`config.mk`:
```
export PLATFORM = ihp-sg13g2
export DESIGN_NAME = fcvt_f_x_pipe
export DESIGN_NICKNAME = d
export VERILOG_FILES = /design/src/rtl/fcvt_f_x_pipe_pkg.sv /design/src/rtl/fcvt_f_x_pipe_lzc.sv /design/src/rtl/fcvt_f_x_pipe.sv
export SDC_FILE = /design/constraint.sdc
export NUM_CORES = 1
export LEC_CHECK = 0
export BUFFER_PORTS_ARGS = -buffer_cell sg13g2_buf_2
export CORE_UTILIZATION = 60
export DETAILED_ROUTE_END_ITERATION = 8
export PLACE_DENSITY = 0.77
export SLEW_MARGIN = 20
export SYNTH_ARGS = -nofsm -noshare
export SYNTH_HDL_FRONTEND = slang
export SYNTH_SLANG_ARGS = --single-unit
```
`constraint.sdc`:
```
create_clock -name CLK -period 3.2 [get_ports CLK]
set_input_delay 0.64 -clock CLK [delete_from_list [all_inputs] [get_ports CLK]]
set_output_delay 0.64 -clock CLK [all_outputs]
set_load 0.005 [all_outputs]
```
`src/rtl/fcvt_f_x_pipe_pkg.sv`:
```
// rtl/fcvt_f_x_pipe_pkg.sv - shared rounding-mode encodings and exponent bias helper
package fcvt_f_x_pipe_pkg;

  typedef enum logic [2:0] {
    RM_RNE = 3'd0,
    RM_RTZ = 3'd1,
    RM_RDN = 3'd2,
    RM_RUP = 3'd3,
    RM_RMM = 3'd4
  } rm_e;

  function automatic int exp_bias(input int f_exp);
    return (1 << (f_exp - 1)) - 1;
  endfunction

  // Reserved encodings 5-7 fall back to round-to-nearest-even.
  function automatic rm_e rm_decode(input logic [2:0] rm);
    if (rm > 3'd4) return RM_RNE;
    return rm_e'(rm);
  endfunction

endpackage

```
`src/rtl/fcvt_f_x_pipe_lzc.sv`:
```
// rtl/fcvt_f_x_pipe_lzc.sv - parametrised leading-zero counter
module lzc #(
  parameter int WIDTH = 64
) (
  input  logic [WIDTH-1:0]         d,
  output logic [$clog2(WIDTH)-1:0] cnt
);

  localparam int CW = $clog2(WIDTH);

  logic found;

  // An all-zero input reports 0; callers track the zero case separately.
  always_comb begin
    cnt   = '0;
    found = 1'b0;
    for (int i = WIDTH - 1; i >= 0; i--) begin
      if (!found && d[i]) begin
        cnt   = CW'(WIDTH - 1 - i);
        found = 1'b1;
      end
    end
  end

endmodule

```
`src/rtl/fcvt_f_x_pipe.sv`:
```
// rtl/fcvt_f_x_pipe.sv - 3-stage integer to float converter with valid/ready flow control
module fcvt_f_x_pipe
  import fcvt_f_x_pipe_pkg::*;
#(
  parameter int F_WIDTH = 32,
  parameter int F_EXP   = 8,
  parameter int F_FLAC  = 23,
  parameter int I_WIDTH = 64
) (
  input  logic               CLK,
  input  logic               RSTn,
  input  logic               in_valid,
  output logic               in_ready,
  input  logic [I_WIDTH-1:0] in1,
  input  logic               is_unsigned,
  input  logic               is_word,
  input  logic [2:0]         rm,
  input  logic               flush,
  output logic               out_valid,
  input  logic               out_ready,
  output logic [F_WIDTH-1:0] out1,
  output logic               inexact
);

  localparam int BIAS = exp_bias(F_EXP);
  localparam int LZW  = $clog2(I_WIDTH);
  localparam int NW   = I_WIDTH - 1;
  localparam int GPOS = I_WIDTH - 2 - F_FLAC;

  if (I_WIDTH > BIAS) begin : g_chk_range
    $error("I_WIDTH exceeds the exponent range");
  end
  if (F_WIDTH != 1 + F_EXP + F_FLAC) begin : g_chk_fmt
    $error("F_WIDTH must equal 1 + F_EXP + F_FLAC");
  end
  if (GPOS < 1 || I_WIDTH < 32) begin : g_chk_width
    $error("I_WIDTH too narrow for the fraction, guard and sticky bits");
  end

  logic s1_valid, s2_valid, s3_valid;
  logic s3_free, s2_free;

  assign s3_free   = ~s3_valid | out_ready;
  assign s2_free   = ~s2_valid | s3_free;
  assign in_ready  = ~s1_valid | s2_free;
  assign out_valid = s3_valid;

  // S1: select source width, extract sign and magnitude
  logic [I_WIDTH-1:0] fill_c, src_c, abs_c;
  logic               sign_c;

  always_comb begin
    fill_c = {I_WIDTH{~is_unsigned & in1[31]}};
    src_c  = is_word ? ((fill_c << 32) | I_WIDTH'(in1[31:0])) : in1;
    sign_c = ~is_unsigned & src_c[I_WIDTH-1];
    abs_c  = sign_c ? -src_c : src_c;
  end

  logic [I_WIDTH-1:0] s1_abs;
  logic               s1_sign, s1_zero;
  rm_e                s1_rm;

  always_ff @(posedge CLK) begin
    if (in_valid && in_ready) begin
      s1_abs  <= abs_c;
      s1_sign <= sign_c;
      s1_zero <= (abs_c == '0);
      s1_rm   <= rm_decode(rm);
    end
  end

  // S2: normalise so the leading one sits just above the stored bits
  logic [LZW-1:0] lz;

  lzc #(.WIDTH(I_WIDTH)) u_lzc (
    .d   (s1_abs),
    .cnt (lz)
  );

  logic [NW-1:0]    s2_norm;
  logic [F_EXP-1:0] s2_exp;
  logic             s2_sign, s2_zero;
  rm_e              s2_rm;

  always_ff @(posedge CLK) begin
    if (s1_valid && s2_free) begin
      s2_norm <= NW'(s1_abs << lz);
      s2_exp  <= F_EXP'(BIAS + I_WIDTH - 1) - F_EXP'(lz);
      s2_sign <= s1_sign;
      s2_zero <= s1_zero;
      s2_rm   <= s1_rm;
    end
  end

  // S3: round, pack and flag
  logic [F_FLAC-1:0]  frac_c;
  logic               guard_c, sticky_c, inc_c;
  logic [F_FLAC:0]    sum_c;
  logic [F_EXP-1:0]   exp_r_c;
  logic [F_WIDTH-1:0] pack_c;
  logic               nx_c;

  always_comb begin
    frac_c   = s2_norm[NW-1 -: F_FLAC];
    guard_c  = s2_norm[GPOS];
    sticky_c = |s2_norm[GPOS-1:0];
    case (s2_rm)
      RM_RTZ:  inc_c = 1'b0;
      RM_RDN:  inc_c = s2_sign & (guard_c | sticky_c);
      RM_RUP:  inc_c = ~s2_sign & (guard_c | sticky_c);
      RM_RMM:  inc_c = guard_c;
      default: inc_c = guard_c & (sticky_c | frac_c[0]);
    endcase
    sum_c   = {1'b0, frac_c} + {{F_FLAC{1'b0}}, inc_c};
    exp_r_c = s2_exp + {{(F_EXP-1){1'b0}}, sum_c[F_FLAC]};
    pack_c  = s2_zero ? '0 : {s2_sign, exp_r_c, sum_c[F_FLAC-1:0]};
    nx_c    = ~s2_zero & (guard_c | sticky_c);
  end

  always_ff @(posedge CLK or negedge RSTn) begin
    if (!RSTn) begin
      s1_valid <= 1'b0;
      s2_valid <= 1'b0;
      s3_valid <= 1'b0;
      out1     <= '0;
      inexact  <= 1'b0;
    end else if (flush) begin
      s1_valid <= 1'b0;
      s2_valid <= 1'b0;
      s3_valid <= 1'b0;
    end else begin
      if (in_ready) s1_valid <= in_valid;
      if (s2_free)  s2_valid <= s1_valid;
      if (s3_free)  s3_valid <= s2_valid;
      if (s2_valid && s3_free) begin
        out1    <= pack_c;
        inexact <= nx_c;
      end
    end
  end

endmodule

```
`ihp-sg13g2_excerpts/config.mk`:
```
# Excerpt of ihp-sg13g2/config.mk
# The design's config.mk overrides what is set with ?=.
export DONT_USE_CELLS += \
sg13g2_lgcp_1 \
sg13g2_sighold \
sg13g2_slgcp_1 \
sg13g2_dfrbp_2
export IO_PLACER_V ?= Metal2
export IO_PLACER_H ?= Metal3
export CORE_MARGIN ?= 17.5
export PLACE_DENSITY ?= 0.65
export MIN_ROUTING_LAYER    ?= Metal2
export MAX_ROUTING_LAYER    ?= Metal5
```
`ihp-sg13g2_excerpts/tech.lef`:
```
# Excerpt of ihp-sg13g2/lef/sg13g2_tech.lef
LAYER Metal1
  TYPE ROUTING ;
  DIRECTION HORIZONTAL ;
  PITCH 0.42 ;
  WIDTH 0.16 ;
END Metal1
LAYER Metal2
  TYPE ROUTING ;
  DIRECTION VERTICAL ;
  PITCH 0.48 ;
  WIDTH 0.20 ;
END Metal2
LAYER Metal3
  TYPE ROUTING ;
  DIRECTION HORIZONTAL ;
  PITCH 0.42 ;
  WIDTH 0.20 ;
END Metal3
LAYER Metal4
  TYPE ROUTING ;
  DIRECTION VERTICAL ;
  PITCH 0.48 ;
  WIDTH 0.20 ;
END Metal4
LAYER Metal5
  TYPE ROUTING ;
  DIRECTION HORIZONTAL ;
  PITCH 0.42 ;
  WIDTH 0.20 ;
END Metal5
# Excerpt of ihp-sg13g2/lef/sg13g2_stdcell.lef
SITE CoreSite
  CLASS CORE ;
  SIZE 0.48 BY 3.78 ;
END CoreSite
```
`ihp-sg13g2_excerpts/setRC.tcl`:
```
# Excerpt of ihp-sg13g2/setRC.tcl
# Resistance in kohm and capacitance in pF, per um of wire. Final timing uses extracted values instead.
set_layer_rc -layer Metal2 -resistance 2.53519E-03 -capacitance 1.69121E-04
set_layer_rc -layer Metal3 -resistance 1.54329E-03 -capacitance 1.82832E-04
set_layer_rc -layer Metal4 -resistance 6.31424E-04 -capacitance 1.66454E-04
set_layer_rc -layer Metal5 -resistance 6.84051E-04 -capacitance 8.57431E-05
set_wire_rc -signal -resistance 2.07259E-03 -capacitance 1.73072E-04
set_wire_rc -clock -resistance 2.48603E-03 -capacitance 1.44812E-04
```
`ihp-sg13g2_excerpts/cells.lib`:
```
/* Excerpt of the cell library that the flow read, with its values unchanged. It holds, for a
   selection of cell families, the type with the most instances after synthesis (run 1). It also
   covers part of the worst setup path after layout (run 1). Some of that path's arcs have their
   delay table, with only the index points near the path's slews and loads. Of an arc's conditions,
   only those that set its delay on the path are kept. Further tables are examples, with their first
   few index points only. Everything else is left out. */
/* ihp-sg13g2/lib/sg13g2_stdcell_typ_1p20V_25C.lib */
library (sg13g2_stdcell_typ_1p20V_25C) {
  delay_model : table_lookup;
  capacitive_load_unit (1,pf);
  leakage_power_unit : "1pW";
  time_unit : "1ns";
  voltage_unit : "1V";
  nom_temperature : 25;
  nom_voltage : 1.2;
  operating_conditions (sg13g2_stdcell_typ_1p20V_25C) {
    process : 1;
    temperature : 25;
    voltage : 1.2;
  }
  lu_table_template (TIMING_DELAY_7x7ds1) {
    variable_1 : input_net_transition;
    variable_2 : total_output_net_capacitance;
  }
  power_lut_template (passive_POWER_7x1ds1) {
    variable_1 : input_transition_time;
  }
  cell (sg13g2_a221oi_1) {
    area : 14.5152;
    pin (Y) {
      direction : "output";
      function : "!((A1*A2)+(B1*B2)+C1)";
      timing () {
        related_pin : "A1";
        timing_sense : negative_unate;
        timing_type : combinational;
        when : "(A2 * B1 * !B2 * !C1)";
        cell_rise (TIMING_DELAY_7x7ds1) {
          index_1 ("0.0186, 0.0966");
          index_2 ("0.0234, 0.039");
          values ( \
            "0.30735, 0.444921", \
            "0.3378, 0.475713" \
          );
        }
      }
    }
    pin (A1) {
      direction : "input";
      capacitance : 0.00296655;
      rise_capacitance : 0.00294125;
      fall_capacitance : 0.00299185;
    }
    pin (A2) {
      direction : "input";
      capacitance : 0.00300247;
      rise_capacitance : 0.00305076;
      fall_capacitance : 0.00295419;
    }
    pin (B1) {
      direction : "input";
      capacitance : 0.00292453;
      rise_capacitance : 0.00291621;
      fall_capacitance : 0.00293285;
    }
    pin (B2) {
      direction : "input";
      capacitance : 0.00302059;
      rise_capacitance : 0.00308525;
      fall_capacitance : 0.00295594;
    }
    pin (C1) {
      direction : "input";
      capacitance : 0.0028559;
      rise_capacitance : 0.00293337;
      fall_capacitance : 0.00277843;
    }
  }
  cell (sg13g2_buf_1) {
    area : 7.2576;
    cell_leakage_power : 110.317;
    pin (X) {
      direction : "output";
      function : "A";
      timing () {
        related_pin : "A";
        timing_sense : positive_unate;
        timing_type : combinational;
        cell_fall (TIMING_DELAY_7x7ds1) {
          index_1 ("0.0186, 0.0966, 0.174");
          index_2 ("0.0234, 0.039");
          values ( \
            "0.107891, 0.142774", \
            "0.142136, 0.177085", \
            "0.163464, 0.198522" \
          );
        }
      }
    }
    pin (A) {
      direction : "input";
      capacitance : 0.00226339;
      rise_capacitance : 0.00229273;
      fall_capacitance : 0.00223405;
    }
  }
  cell (sg13g2_dfrbpq_1) {
    area : 48.9888;
    cell_leakage_power : 510.516;
    pin (Q) {
      direction : "output";
      function : "IQ";
      timing () {
        related_pin : "CLK";
        timing_sense : non_unate;
        timing_type : rising_edge;
        cell_rise (TIMING_DELAY_7x7ds1) {
          index_1 ("0.0186, 0.0966, 0.174");
          index_2 ("0.039, 0.0648");
          values ( \
            "0.264872, 0.336742", \
            "0.303134, 0.374646", \
            "0.328671, 0.400172" \
          );
        }
      }
    }
    pin (CLK) {
      direction : "input";
      capacitance : 0.00276968;
      rise_capacitance : 0.00296935;
      fall_capacitance : 0.00253673;
      internal_power () {
        rise_power (passive_POWER_7x1ds1) {
          index_1 ("0.0186, 0.0966, 0.174");
          values ( \
            "0.0110468, 0.0106605, 0.0106869" \
          );
        }
      }
    }
    pin (D) {
      direction : "input";
      capacitance : 0.00141962;
      rise_capacitance : 0.00140953;
      fall_capacitance : 0.00142972;
    }
    pin (RESET_B) {
      direction : "input";
      capacitance : 0.00508666;
      rise_capacitance : 0.00509659;
      fall_capacitance : 0.00507838;
    }
    ff (IQ,IQN) {
      clear : "RESET_B'";
      clocked_on : "CLK";
      next_state : "D";
    }
  }
  cell (sg13g2_mux2_1) {
    area : 18.144;
    pin (X) {
      direction : "output";
      function : "(!S*A0)+(S*A1)";
      timing () {
        related_pin : "A0";
        timing_sense : positive_unate;
        timing_type : combinational;
        cell_fall (TIMING_DELAY_7x7ds1) {
          index_1 ("0.0186, 0.0966");
          index_2 ("0.001, 0.0234");
          values ( \
            "0.0971854, 0.171616", \
            "0.128783, 0.204304" \
          );
        }
      }
    }
    pin (A0) {
      direction : "input";
      capacitance : 0.00278055;
      rise_capacitance : 0.00282301;
      fall_capacitance : 0.00273808;
    }
    pin (A1) {
      direction : "input";
      capacitance : 0.00288461;
      rise_capacitance : 0.0029269;
      fall_capacitance : 0.00284232;
    }
    pin (S) {
      direction : "input";
      capacitance : 0.00505031;
      rise_capacitance : 0.00509659;
      fall_capacitance : 0.00500403;
    }
  }
  cell (sg13g2_nand2_1) {
    area : 7.2576;
    cell_leakage_power : 81.2456;
    pin (Y) {
      direction : "output";
      function : "!(A*B)";
      timing () {
        related_pin : "A";
        timing_sense : negative_unate;
        timing_type : combinational;
        cell_rise (TIMING_DELAY_7x7ds1) {
          index_1 ("0.0186, 0.0966, 0.174");
          index_2 ("0.001, 0.0234");
          values ( \
            "0.022718, 0.0868603", \
            "0.0437056, 0.129513", \
            "0.0541793, 0.163308" \
          );
        }
      }
    }
    pin (A) {
      direction : "input";
      capacitance : 0.00288593;
      rise_capacitance : 0.00292764;
      fall_capacitance : 0.00284422;
    }
    pin (B) {
      direction : "input";
      capacitance : 0.00297812;
      rise_capacitance : 0.00309603;
      fall_capacitance : 0.0028602;
    }
  }
  cell (sg13g2_nor2_1) {
    area : 7.2576;
    cell_leakage_power : 82.9235;
    pin (Y) {
      direction : "output";
      function : "!(A+B)";
      timing () {
        related_pin : "B";
        timing_sense : negative_unate;
        timing_type : combinational;
        cell_rise (TIMING_DELAY_7x7ds1) {
          index_1 ("0.0186, 0.0966");
          index_2 ("0.001, 0.0234");
          values ( \
            "0.0354437, 0.167884", \
            "0.0583183, 0.203188" \
          );
        }
      }
    }
    pin (A) {
      direction : "input";
      capacitance : 0.00304068;
      rise_capacitance : 0.00301218;
      fall_capacitance : 0.00306918;
    }
    pin (B) {
      direction : "input";
      capacitance : 0.00291906;
      rise_capacitance : 0.00299277;
      fall_capacitance : 0.00284534;
    }
  }
  cell (sg13g2_o21ai_1) {
    area : 9.072;
    cell_leakage_power : 126.64;
    pin (Y) {
      direction : "output";
      function : "!((A1+A2)*B1)";
      timing () {
        related_pin : "A2";
        timing_sense : negative_unate;
        timing_type : combinational;
        cell_rise (TIMING_DELAY_7x7ds1) {
          index_1 ("0.0186, 0.0966, 0.174");
          index_2 ("0.001, 0.0234, 0.039");
          values ( \
            "0.0584838, 0.216364, 0.323736", \
            "0.0878974, 0.251992, 0.359716", \
            "0.108542, 0.286795, 0.394957" \
          );
        }
      }
    }
    pin (A1) {
      direction : "input";
      capacitance : 0.00337155;
      rise_capacitance : 0.00346418;
      fall_capacitance : 0.00327892;
    }
    pin (A2) {
      direction : "input";
      capacitance : 0.0033406;
      rise_capacitance : 0.00352754;
      fall_capacitance : 0.00315366;
    }
    pin (B1) {
      direction : "input";
      capacitance : 0.00320963;
      rise_capacitance : 0.00329962;
      fall_capacitance : 0.00311964;
    }
  }
}
```
The excerpt's cells in the synthesized netlist (run 1)
- cells by type (cell ; number ; area (µm²)):
    nand2_1 ; 232 ; 1683.8
    o21ai_1 ; 202 ; 1832.5
    dfrbpq_1 ; 181 ; 8867.0
    buf_1 ; 173 ; 1255.6
    nor2_1 ; 129 ; 936.2
    mux2_1 ; 120 ; 2177.3
    a221oi_1 ; 36 ; 522.5
    other types (30) ; 924 ; 11769.3
    all cells ; 1997 ; 29044.2

Cell delays on the worst setup path of the routed design (run 1)
Extracted parasitics: loads include the wires, and delays are computed at the effective capacitance, not at the whole load.
- path type: register -> register
- launch clock arrival: 0.3684 ns
- arcs (cell ; pins ; edge in and out ; wire delay to the input (ns) ; input slew (ns) ; output load (pF) ; arc delay (ns)):
    dfrbpq_1 ; CLK to Q ; rise to rise ; 0.0000 ; 0.0276 ; 0.0442 ; 0.2834
    nor4_2 ; B to Y ; rise to fall ; 0.0008 ; 0.1840 ; 0.0279 ; 0.1338
    nand2_1 ; A to Y ; fall to rise ; 0.0004 ; 0.0894 ; 0.0066 ; 0.0628
    nor2_1 ; B to Y ; rise to fall ; 0.0000 ; 0.0486 ; 0.0256 ; 0.0964
    a221oi_1 ; A1 to Y ; fall to rise ; 0.0002 ; 0.0928 ; 0.0277 ; 0.3740
    nand4_1 ; C to Y ; rise to fall ; 0.0010 ; 0.3974 ; 0.0364 ; 0.4853
    buf_2 ; A to X ; fall to fall ; 0.0008 ; 0.4373 ; 0.0505 ; 0.2468
    buf_2 ; A to X ; fall to fall ; 0.0012 ; 0.0935 ; 0.0412 ; 0.1505
    nor2_1 ; B to Y ; fall to rise ; 0.0003 ; 0.0762 ; 0.0103 ; 0.1108
    a221oi_1 ; A2 to Y ; rise to fall ; 0.0001 ; 0.1065 ; 0.0034 ; 0.1026
    buf_1 ; A to X ; fall to fall ; 0.0000 ; 0.1029 ; 0.0273 ; 0.1523
    mux2_1 ; A0 to X ; fall to fall ; 0.0002 ; 0.0909 ; 0.0164 ; 0.1782
    o21ai_1 ; A2 to Y ; fall to rise ; 0.0003 ; 0.0750 ; 0.0312 ; 0.2957
    a22oi_1 ; A2 to Y ; rise to fall ; 0.0005 ; 0.3299 ; 0.0078 ; 0.1708
    o21ai_1 ; A2 to Y ; fall to rise ; 0.0001 ; 0.1059 ; 0.0023 ; 0.0998
- data arrival time: 3.3175 ns
- required time: 3.4484 ns
- setup slack: 0.1309 ns

==> reports/metrics.yaml, run 1 <==
status:
  run_status: "complete, but fails checks"
  violations: "max-fanout violations"
yosys:
  ys.flop_type: "dfrbpq_1"
  synthesis.instances: 1997
  seq_area_frac_synth_pct: 30.5
  synth_warnings: 1
  avgSynthCellArea_um2: 14.5
  netlist-cell-type-count: 37
  ys_ff_latch: 181
  synth_area_um2: 29000
finish:
  design_area_um2: 31900
  final_common_cell: "nand2_1"
  regArea_um2: 8870
  final_core_util_pct: 67.4
  nets: 2341
  multi_input_area_um2: 16900
  drive_gt1_share_pct: 8.92
  antenna_cells: 0
  area_delta_synth_final_pct: 9.67
  fillers: 2364
  final_cell_mix: "nand2_1 (232), buf_1 (210), o21ai_1 (202), dfrbpq_1 (181), tiehi (145)"
  fin_cells: 2276
setup_path:
  arrival_ps: 3320
  path_delay_family: "compound AO/OA/AOI/OAI gates"
  crit_path_cell_trace: "nor4_2 > nand2_1 > nor2_1 > a221oi_1 > nand4_1 > buf_2 > buf_2 > nor2_1 > a221oi_1 > buf_1 > mux2_1 > o21ai_1 > a22oi_1 > o21ai_1"
  crit_path_top_delay_cell: "nand4_1"
  cpPeakStageDelay_ps: 490
  path_buf_inv: 3
  start_kind: "flip-flop"
  endpoint_kind: "flip-flop"
  critical_path_class: "flip-flop to flip-flop"
  crit_path_max_fanout: 8
  cp.required_ps: 3450
floorplanning:
  die-width_um: 255
  start_util_pct: 61.5
  tap-cell-count: 0
  die_h_um: 255
  fp-row-count: 57
  io_pins: 109
  die-area_um2: 65000
  core-area_um2: 47300
clock_tree:
  clockBufferDepth: 3
  cts_inserted_buffers: 49
  cts_tree: "built"
  cts_num_sinks: 181
  insertion_delay_ps: 380
  holdBufCountCts: 0
  clk_pin_slew_worst_paths_ps: 30
  cts-root-buf: "buf_8"
  htree_levels: 5
global_route:
  grtUsagemetal2_pct: 32.6
  grt_max_degree: 17
  overflow: 0
  busiest_layer: "Metal2"
  use_metal3_pct: 20.9
  antenna_found_initial: 0
  grt_pass1_wl_mm: 104
  grt_pass1_vias: 15350
  track_usage_pct: 13.4
  grtUsagemetal4_pct: 1.37
place:
  place_area_um2: 30300
  hpwl_mm: 53.7
  port_buffers: 108
  gp_congestion: 0.574
  dp_cells: 2216
route:
  drt-initial-drc-count: 1420
  drc: 0
  wl_per_cell_um: 29.6
  antenna_left: 0
  viasPerCell: 6.88
  firstDrtPassIters: 5
  wl_mm: 67.4
  vias: 15658
sta:
  max_slew_margin_pct: 74.8
  drv_fanout: 1
  min_period_ps: 3070
  finalSetupViolations: 0
  hold_viol_final: 0
  finalSetupTns_ps: 0
  fin_crit_sh_pct: 95.9
  final_max_slew_viol_count: 0
  worst_pin_slew_ps: 631
  skew_ps: 16.0
  rsz0062_at_grt: "false"
  max_freq_mhz: 326
power_and_ir_drop:
  combPwrFrac_pct: 34.8
  pwr-share-clk_pct: 23.3
  sequentialPowerShare_pct: 41.8
  p_switching_uw: 2900
  p_per_area_nw_per_um2: 307
  p_int_uw: 6870
  ir_drop_v: 0.00636
  p_leak_uw: 1.13
  p_sw_share_pct: 29.7
run:
  drv_cap: 0
min_path:
  hold_path_class: "flip-flop to flip-flop"
-- path summary, 6_finish.rpt --
path / slack, ps / to / cells past startpoint / start
worst max-delay path: 130 / s2_norm[42]$_DFFE_PP_ / 14 / s1_abs[55]$_DFFE_PP_
worst min-delay path: 280 / out1[4]$_DFFE_PN0P_ / 2 / out1[4]$_DFFE_PN0P_
worst max register to register: 130 / s2_norm[42]$_DFFE_PP_ / 14 / s1_abs[55]$_DFFE_PP_
worst min register to register: 280 / out1[4]$_DFFE_PN0P_ / 2 / out1[4]$_DFFE_PN0P_
max in group asynchronous: 2050 / out1[17]$_DFFE_PN0P_ / 4 / RSTn
min in group asynchronous: 450 / out1[30]$_DFFE_PN0P_ / 1 / RSTn
-- sequential cells by signal (all words and copies together), names as in the netlist, 3 cells and up --
register / count
out1: 32
s1_rm: 3
s1_abs: 64
s2_exp: 8
s2_rm: 3
s2_norm: 63
-- cells by family after synthesis --
logic type      Yosys count  synth area share, %
buf+inv                 390                 11.4
compound gates          445                 15.5
flops                   181                 30.5
xor+xnor                 83                 4.15
simple gates            704                 21.4
mux                     193                 17.0
other cells               1               0.0250
-- power groups by stage --
stage | sequential, µW | combinational [µW] | clock, µW
after floorplan | 3930 | 2660 | 0
after global placement | 4080 | 3230 | 0
after detailed placement | 4100 | 3300 | 0
after CTS | 4080 | 3320 | 2290
after global routing | 4130 | 3630 | 2400
final | 4080 | 3400 | 2280
-- repair_timing --
action                                  CTS  global route
endpoints found under the setup margin    0             1
gates resized for setup                   0             0
setup buffers                             0             0
-- cell type report --
type / instances / share of cell area (%)
flip-flops and latches: 181 / 27.8
clock buffers: 49 / 4.72
multi-input cells: 1425 / 53.0
repair buffers: 347 / 8.98
tie cells: 145 / 3.30
inverters: 118 / 2.02
clock inverters: 11 / 0.188
-- synth_stat cells (all sizes together) (48+ instances only) --
library cell	count	area, µm²
nand2	232	1680
a22oi	68	738
dfrbpq	181	8870
inv	118	642
o21ai	202	1830
a21oi	102	942
xnor2	53	769
mux2	121	2200
nor3	48	435
buf	272	2660
nand3	51	463
mux4	72	2740
nor2	131	958
-- through the flow --
stage,power [µW],hold slack (ps),setup WS (ps)
floorplan,6590,262,679
global placement,7310,271,392
detailed placement,7400,276,223
CTS,9700,284,197
global route,10200,294,5.04
finish,9760,282,131
-- routing by layer --
layer | up-vias | routed length [µm]
Metal3 | 815 | 30000
Metal2 | 7255 | 31100
Metal5 | - | 159
Metal1 | 7571 | -
Metal4 | 17 | 6160
-- worst reg2reg max path, stage delays in order (launching register included) --
cell,delay [ps]
dfrbpq_1,280
nor4_2,130
nand2_1,60
nor2_1,100
a221oi_1,370
nand4_1,490
buf_2,250
buf_2,150
nor2_1,110
a221oi_1,100
buf_1,150
mux2_1,180
o21ai_1,300
a22oi_1,170
o21ai_1,100
(Power assumes the default switching activity.)
==> inputs of run 2 (changes only) <==
CORE_ASPECT_RATIO = 1.4   (was not set)
==> run 2 against run 1 <==
- the flow still finishes with violations (max-fanout violations)
- fmax is 4.2% higher
- clock power about the same
- non-clock buffer count increased by 14
- cell area is 0.27% higher
- sequential share of layout area shrank 0.074 points
- total power is 0.15% lower
- die area grew 0.34%
- utilization fell by 0.33 points
- sequential power about the same
- global-route usage fell by 0.13 points
- largest power group unchanged
- highest routed layer unchanged
==> reports/metrics.yaml, run 2 (synthesized netlist as in run 1, its figures left out) <==
setup_path:
  endpoint_kind: "flip-flop"  # unchanged
  critical_path_class: "flip-flop to flip-flop"  # unchanged
  reg2reg_setup_slack_ps: 250  # was 130 ps
  r2r_cells: 15  # was 14
  crit_path_cell_trace: "nor3_1 > nand3_1 > nor4_2 > nand3_1 > buf_1 > buf_1 > and4_1 > buf_1 > o21ai_1 > mux4_1 > buf_1 > nor2_1 > a21oi_2 > a21oi_1 > o21ai_1"  # was nor4_2 > nand2_1 > nor2_1 > a221oi_1 > nand4_1 > buf_2 > buf_2 > nor2_1 > a221oi_1 > buf_1 > mux2_1 > o21ai_1 > a22oi_1 > o21ai_1
  start_kind: "flip-flop"  # unchanged
  cp.required_ps: 3440  # was 3450 ps
  cp.depth: 15  # was 14
  path_buf_inv: 4  # was 3
  cpMostUsedCell: "buf_1"
  reg2reg_to: "s2_norm[47]$_DFFE_PP_"  # was s2_norm[42]$_DFFE_PP_
  path_delay_family: "simple AND/OR/NAND/NOR gates"  # was compound AO/OA/AOI/OAI gates
  crit_path_top_delay_cell: "mux4_1"  # was nand4_1
  timing.rr.start: "s1_abs[30]$_DFFE_PP_"  # was s1_abs[55]$_DFFE_PP_
  cpPeakStageDelay_ps: 310  # was 490 ps
  crit_path_max_fanout: 8  # unchanged
  arrival_ps: 3180  # was 3320 ps
clock_tree:
  cts-root-buf: "buf_8"  # unchanged
  holdBufCountCts: 0  # unchanged
  cts.repair.resized: 0  # unchanged
  cts_tree: "built"  # unchanged
  clockBufferDepth: 3  # unchanged
  clk_pin_slew_worst_paths_ps: 40  # was 30 ps
  insertion_delay_ps: 390  # was 380 ps
  htree_levels: 5  # unchanged
  cts_inserted_buffers: 49  # unchanged
  cts_num_sinks: 181  # unchanged
  cts_setup_buffers: 0  # unchanged
floorplanning:
  tap-cell-count: 0  # unchanged
  die-width_um: 221  # was 255 µm
  die_h_um: 295  # was 255 µm
  io_pins: 109  # unchanged
  start_util_pct: 61.0  # was 61.5%
  die-area_um2: 65300  # was 65000 µm²
  fp-row-count: 68  # was 57
  core-area_um2: 47600  # was 47300 µm²
place:
  gp_congestion: 0.581  # was 0.574
  hpwl_mm: 53.7  # about the same
  place_area_um2: 30400  # was 30300 µm²
  port_buffers: 108  # unchanged
finish:
  design_area_um2: 31900  # about the same
  final_core_util_pct: 67.1  # was 67.4%
  nets: 2355  # was 2341
  final_common_cell: "nand2_1"  # unchanged
  fillers: 2402  # was 2364
  regArea_um2: 8870  # unchanged
  final_cell_mix: "nand2_1 (232), buf_1 (223), o21ai_1 (202), dfrbpq_1 (181), tiehi (145)"  # was nand2_1 (232), buf_1 (210), o21ai_1 (202), dfrbpq_1 (181), tiehi (145)
  multi_input_area_um2: 16900  # unchanged
  top_register: "s1_abs"  # unchanged
  antenna_cells: 0  # unchanged
  area_delta_synth_final_pct: 9.96  # was 9.67%
  top_regs: "s1_abs (64), s2_norm (63), out1 (32)"  # unchanged
  drive_gt1_share_pct: 8.91  # was 8.92%
  largest_reg_flops: 64  # unchanged
power_and_ir_drop:
  p_per_area_nw_per_um2: 305  # was 307 nW/µm²
  p_leak_uw: 1.15  # was 1.13 µW
  ir_drop_v: 0.0129  # was 0.00636 V
sta:
  finalSetupTns_ps: 0  # unchanged
  skew_ps: 16.2  # was 16.0 ps
  rsz0062_at_grt: "false"  # unchanged
  hold_viol_final: 0  # unchanged
  max_freq_mhz: 339  # was 326 MHz
  max_slew_margin_pct: 73.9  # was 74.8%
  drv_fanout: 1  # unchanged
  fin_crit_sh_pct: 92.1  # was 95.9%
  finalSetupViolations: 0  # unchanged
  min_period_ps: 2950  # was 3070 ps
  worst_pin_slew_ps: 653  # was 631 ps
  final_max_slew_viol_count: 0  # unchanged
route:
  wl_mm: 66.2  # was 67.4 mm
  wl_per_cell_um: 28.9  # was 29.6 µm
  drc: 0  # unchanged
  viasPerCell: 6.94  # was 6.88
  wl_metal4_mm: 9.14  # was 6.16 mm
  metal3_length_mm: 25.9  # was 30.0 mm
  firstDrtPassIters: 5  # unchanged
  antenna_left: 0  # unchanged
  drt-initial-drc-count: 1529  # was 1420
  wl_metal2_mm: 31.0  # was 31.1 mm
  vias: 15882  # was 15658
global_route:
  use_metal3_pct: 18.3  # was 20.9%
  grtUsagemetal2_pct: 33.8  # was 32.6%
  busiest_layer: "Metal2"  # unchanged
  grt_pass1_vias: 15144  # was 15350
  grt_max_degree: 17  # unchanged
  grtUsagemetal4_pct: 2.58  # was 1.37%
  grt_pass1_wl_mm: 103  # was 104 mm
  track_usage_pct: 13.3  # was 13.4%
  overflow: 0  # unchanged
  antenna_found_initial: 0  # unchanged
min_path:
  hold_path_class: "flip-flop to flip-flop"  # unchanged
  worstHoldEndpoint: "out1[13]$_DFFE_PN0P_"  # was out1[4]$_DFFE_PN0P_
  min_from: "out1[13]$_DFFE_PN0P_"  # was out1[4]$_DFFE_PN0P_
  whs_path_depth: 2  # unchanged
run:
  drv_cap: 0  # unchanged
status:
  run_status: "complete, but fails checks"  # unchanged
  violations: "max-fanout violations"  # unchanged
==> run 2: changes by cell type in the layout (fill, tap and decap cells not counted), sizes merged <==
cell  previous run  this run
buf            396       410
==> run 2: final cells by class <==
type,count,area share (%)
flip-flops and latches,181,27.8
inverters,118,2.01
repair buffers,361,9.23
clock buffers,49,4.71
clock inverters,11,0.187
tie cells,145,3.29
multi-input cells,1425,52.8
==> run 2: power breakdown <==
| group | total (µW) | internal [µW] | switching (µW) |
|---|---|---|---|
| clock network | 2270 | 1490 | 771 |
| logic | 3400 | 1600 | 1800 |
| registers | 4080 | 3790 | 293 |
| total | 9750 | 6880 | 2870 |
==> run 2: through the flow <==
stage	total power (µW)	worst slack (ps)	hold WS, ps	std cells
after detailed placement	7420	239	276	2230
final	9750	254	281	2290
after CTS	9700	300	283	2290
after global placement	7330	349	272	2230
after global routing	10200	18.9	299	2290
after floorplan	6590	679	262	2141
==> run 2: metal layers <==
layer   share of wire (%)  vias up
Metal1                  -     7609
Metal2                 47     7230
Metal3                 39     1016
Metal4                 14       27
Metal5               0.24        -
==> run 2: worst max path at each step <==
stage          slack [ps]               endpoint                 start
6_report              250  s2_norm[47]$_DFFE_PP_  s1_abs[30]$_DFFE_PP_
5_1_grt                20  s2_norm[40]$_DFFE_PP_  s1_abs[54]$_DFFE_PP_
4_1_cts               300  s2_norm[47]$_DFFE_PP_  s1_abs[30]$_DFFE_PP_
3_5_place_dp          240      s1_zero$_DFFE_PP_                in1[1]
3_3_place_gp          350      s1_zero$_DFFE_PP_                in1[1]
2_1_floorplan         680      s1_zero$_DFFE_PP_                in1[1]
==> run 2: worst register-to-register path: stages (launching register included) <==
cell and delay [ps]:
dfrbpq_1 260, nor3_1 270, nand3_1 280, nor4_2 260, nand3_1 140, buf_1 130, buf_1 120, and4_1 150
buf_1 160, o21ai_1 220, mux4_1 310, buf_1 120, nor2_1 40, a21oi_2 120, a21oi_1 100, o21ai_1 130
==> inputs of run 3 (changes only) <==
==> constraint.sdc (replaced) <==
create_clock -name CLK -period 3.2 [get_ports CLK]
set_input_delay 0.48 -clock CLK [delete_from_list [all_inputs] [get_ports CLK]]
set_output_delay 0.48 -clock CLK [all_outputs]
set_load 0.005 [all_outputs]
==> run 3 against run 2 <==
- the run still ends with max-fanout violations unresolved
- sequential power about the same
- first-iteration DRC count down 5.0%
- hold slack worse by 44 ps
==> reports/metrics.yaml, run 3 (synthesized netlist as in run 1, its figures left out) <==
status:
  run_status: "complete, but fails checks"  # unchanged
  violations: "max-fanout violations"  # unchanged
floorplanning:
  io_pins: 109  # unchanged
  die-area_um2: 65300  # unchanged
  fp-row-count: 68  # unchanged
  die_h_um: 295  # unchanged
  die-width_um: 221  # unchanged
  core-area_um2: 47600  # unchanged
  start_util_pct: 61.0  # unchanged
  tap-cell-count: 0  # unchanged
power_and_ir_drop:
  p_leak_uw: 1.15  # about the same
  ir_drop_v: 0.0104  # was 0.0129 V
  total_power_uw: 9770  # was 9750 µW
  p_per_area_nw_per_um2: 304  # was 305 nW/µm²
route:
  drt-initial-drc-count: 1452  # was 1529
  vias: 15935  # was 15882
  wl_metal4_mm: 9.01  # was 9.14 mm
  viasPerCell: 6.93  # was 6.94
  wl_metal2_mm: 31.3  # was 31.0 mm
  drc: 0  # unchanged
  firstDrtPassIters: 5  # unchanged
  wl_per_cell_um: 28.8  # was 28.9 µm
  metal3_length_mm: 25.9  # about the same
  antenna_left: 0  # unchanged
  wl_mm: 66.2  # about the same
sta:
  rsz0062_at_grt: "false"  # unchanged
  min_period_ps: 3020  # was 2950 ps
  finalSetupTns_ps: 0  # unchanged
  max_slew_margin_pct: 80.3  # was 73.9%
  max_freq_mhz: 331  # was 339 MHz
  hold_viol_final: 0  # unchanged
  drv_fanout: 1  # unchanged
  worst_pin_slew_ps: 495  # was 653 ps
  whs_ps: 237  # was 281 ps
  fin_crit_sh_pct: 94.4  # was 92.1%
  final_max_slew_viol_count: 0  # unchanged
  finalSetupViolations: 0  # unchanged
  skew_ps: 8.54  # was 16.2 ps
global_route:
  track_usage_pct: 13.1  # was 13.3%
  overflow: 0  # unchanged
  grt_pass1_wl_mm: 102  # was 103 mm
  antenna_found_initial: 0  # unchanged
  grt_max_degree: 17  # unchanged
  grt_pass1_vias: 15334  # was 15144
clock_tree:
  cts.repair.resized: 0  # unchanged
  insertion_delay_ps: 380  # was 390 ps
  htree_levels: 5  # unchanged
  clockBufferDepth: 3  # unchanged
  cts_inserted_buffers: 49  # unchanged
  cts-root-buf: "buf_8"  # unchanged
  cts_tree: "built"  # unchanged
  holdBufCountCts: 0  # unchanged
  cts_setup_buffers: 0  # unchanged
  cts_num_sinks: 181  # unchanged
  clk_pin_slew_worst_paths_ps: 30  # was 40 ps
setup_path:
  crit_path_max_fanout: 8  # unchanged
  endpoint_kind: "flip-flop"  # unchanged
  arrival_ps: 3260  # was 3180 ps
  crit_end: "s2_norm[55]$_DFFE_PP_"  # was s2_norm[47]$_DFFE_PP_
  reg2reg_setup_slack_ps: 180  # was 250 ps
  crit_start: "s1_abs[60]$_DFFE_PP_"  # was s1_abs[30]$_DFFE_PP_
  critical_path_class: "flip-flop to flip-flop"  # unchanged
  reg2reg_to: "s2_norm[55]$_DFFE_PP_"  # was s2_norm[47]$_DFFE_PP_
  start_kind: "flip-flop"  # unchanged
  r2r_cells: 14  # was 15
  timing.rr.start: "s1_abs[60]$_DFFE_PP_"  # was s1_abs[30]$_DFFE_PP_
  cp.required_ps: 3440  # about the same
finish:
  largest_reg_flops: 64  # unchanged
  antenna_cells: 0  # unchanged
  final_cell_mix: "nand2_1 (232), buf_1 (224), o21ai_1 (202), dfrbpq_1 (181), tiehi (145)"  # was nand2_1 (232), buf_1 (223), o21ai_1 (202), dfrbpq_1 (181), tiehi (145)
  fin_cells: 2299  # was 2290
  top_register: "s1_abs"  # unchanged
  top_regs: "s1_abs (64), s2_norm (63), out1 (32)"  # unchanged
  area_delta_synth_final_pct: 10.5  # was 9.96%
  final_common_cell: "nand2_1"  # unchanged
  nets: 2364  # was 2355
  drive_gt1_share_pct: 9.22  # was 8.91%
place:
  gp_congestion: 0.593  # was 0.581
  port_buffers: 108  # unchanged
  dp_cells: 2230  # unchanged
  hpwl_mm: 53.8  # was 53.7 mm
run:
  drv_cap: 0  # unchanged
min_path:
  hold_path_class: "primary input to flip-flop"  # was flip-flop to flip-flop
-- run 3: metal layers --
metal	vias up	track usage (%)	part of all wire [%]
Metal1	7625	-	-
Metal2	7324	32.9	47
Metal3	969	18.2	39
Metal4	17	3.09	14
Metal5	-	0	0.066
-- run 3: area by class of cell --
cell class / count / area (µm²)
multi-input cells: 1425 / 16900
clock inverters: 11 / 59.9
tie cells: 145 / 1050
flip-flops and latches: 181 / 8870
clock buffers: 49 / 1500
inverters: 118 / 642
repair buffers: 370 / 3100
fillers: 2375 / 15500
-- run 3: metrics by stage --
| stage | utilization (%) | worst slack [ps] | area, µm² |
|---|---|---|---|
| 2_1_floorplan | - | 800 | 30100 |
| 3_3_place_gp | 64.0 | 243 | 30500 |
| 3_5_place_dp | 64.0 | 194 | 30500 |
| 4_1_cts | 67.2 | 159 | 32000 |
| 5_1_grt | 67.4 | 7.78 | 32100 |
| 6_report | 67.4 | 178 | 32100 |
-- run 3: critical path: stages, from the launching register on --
cell and delay [ps]:
dfrbpq_1 250, nor4_2 90, buf_2 100, nand2_1 70, nor2_1 120, a221oi_1 350
nand4_1 520, buf_2 260, buf_8 110, a21oi_1 170, mux4_1 270, or2_1 90
nand3_1 180, a22oi_1 210, a22oi_1 100
-- run 3: how the worst min path moves through the flow --
stage,start,to,cells past startpoint
finish,flush,s1_valid$_DFFE_PN0P_,2
global placement,out1[5]$_DFFE_PN0P_,out1[5]$_DFFE_PN0P_,2
CTS,flush,s2_valid$_DFFE_PN0P_,2
floorplan,s1_rm[0]$_SDFFCE_PN0P_,s1_rm[0]$_SDFFCE_PN0P_,2
global route,flush,s2_valid$_DFFE_PN0P_,2
detailed placement,out1[5]$_DFFE_PN0P_,out1[5]$_DFFE_PN0P_,2
-- run 3: report_power, final --
part,switching (µW),internal (µW),total (µW)
clock,763,1490,2260
combinational,1800,1630,3430
sequential,297,3790,4080
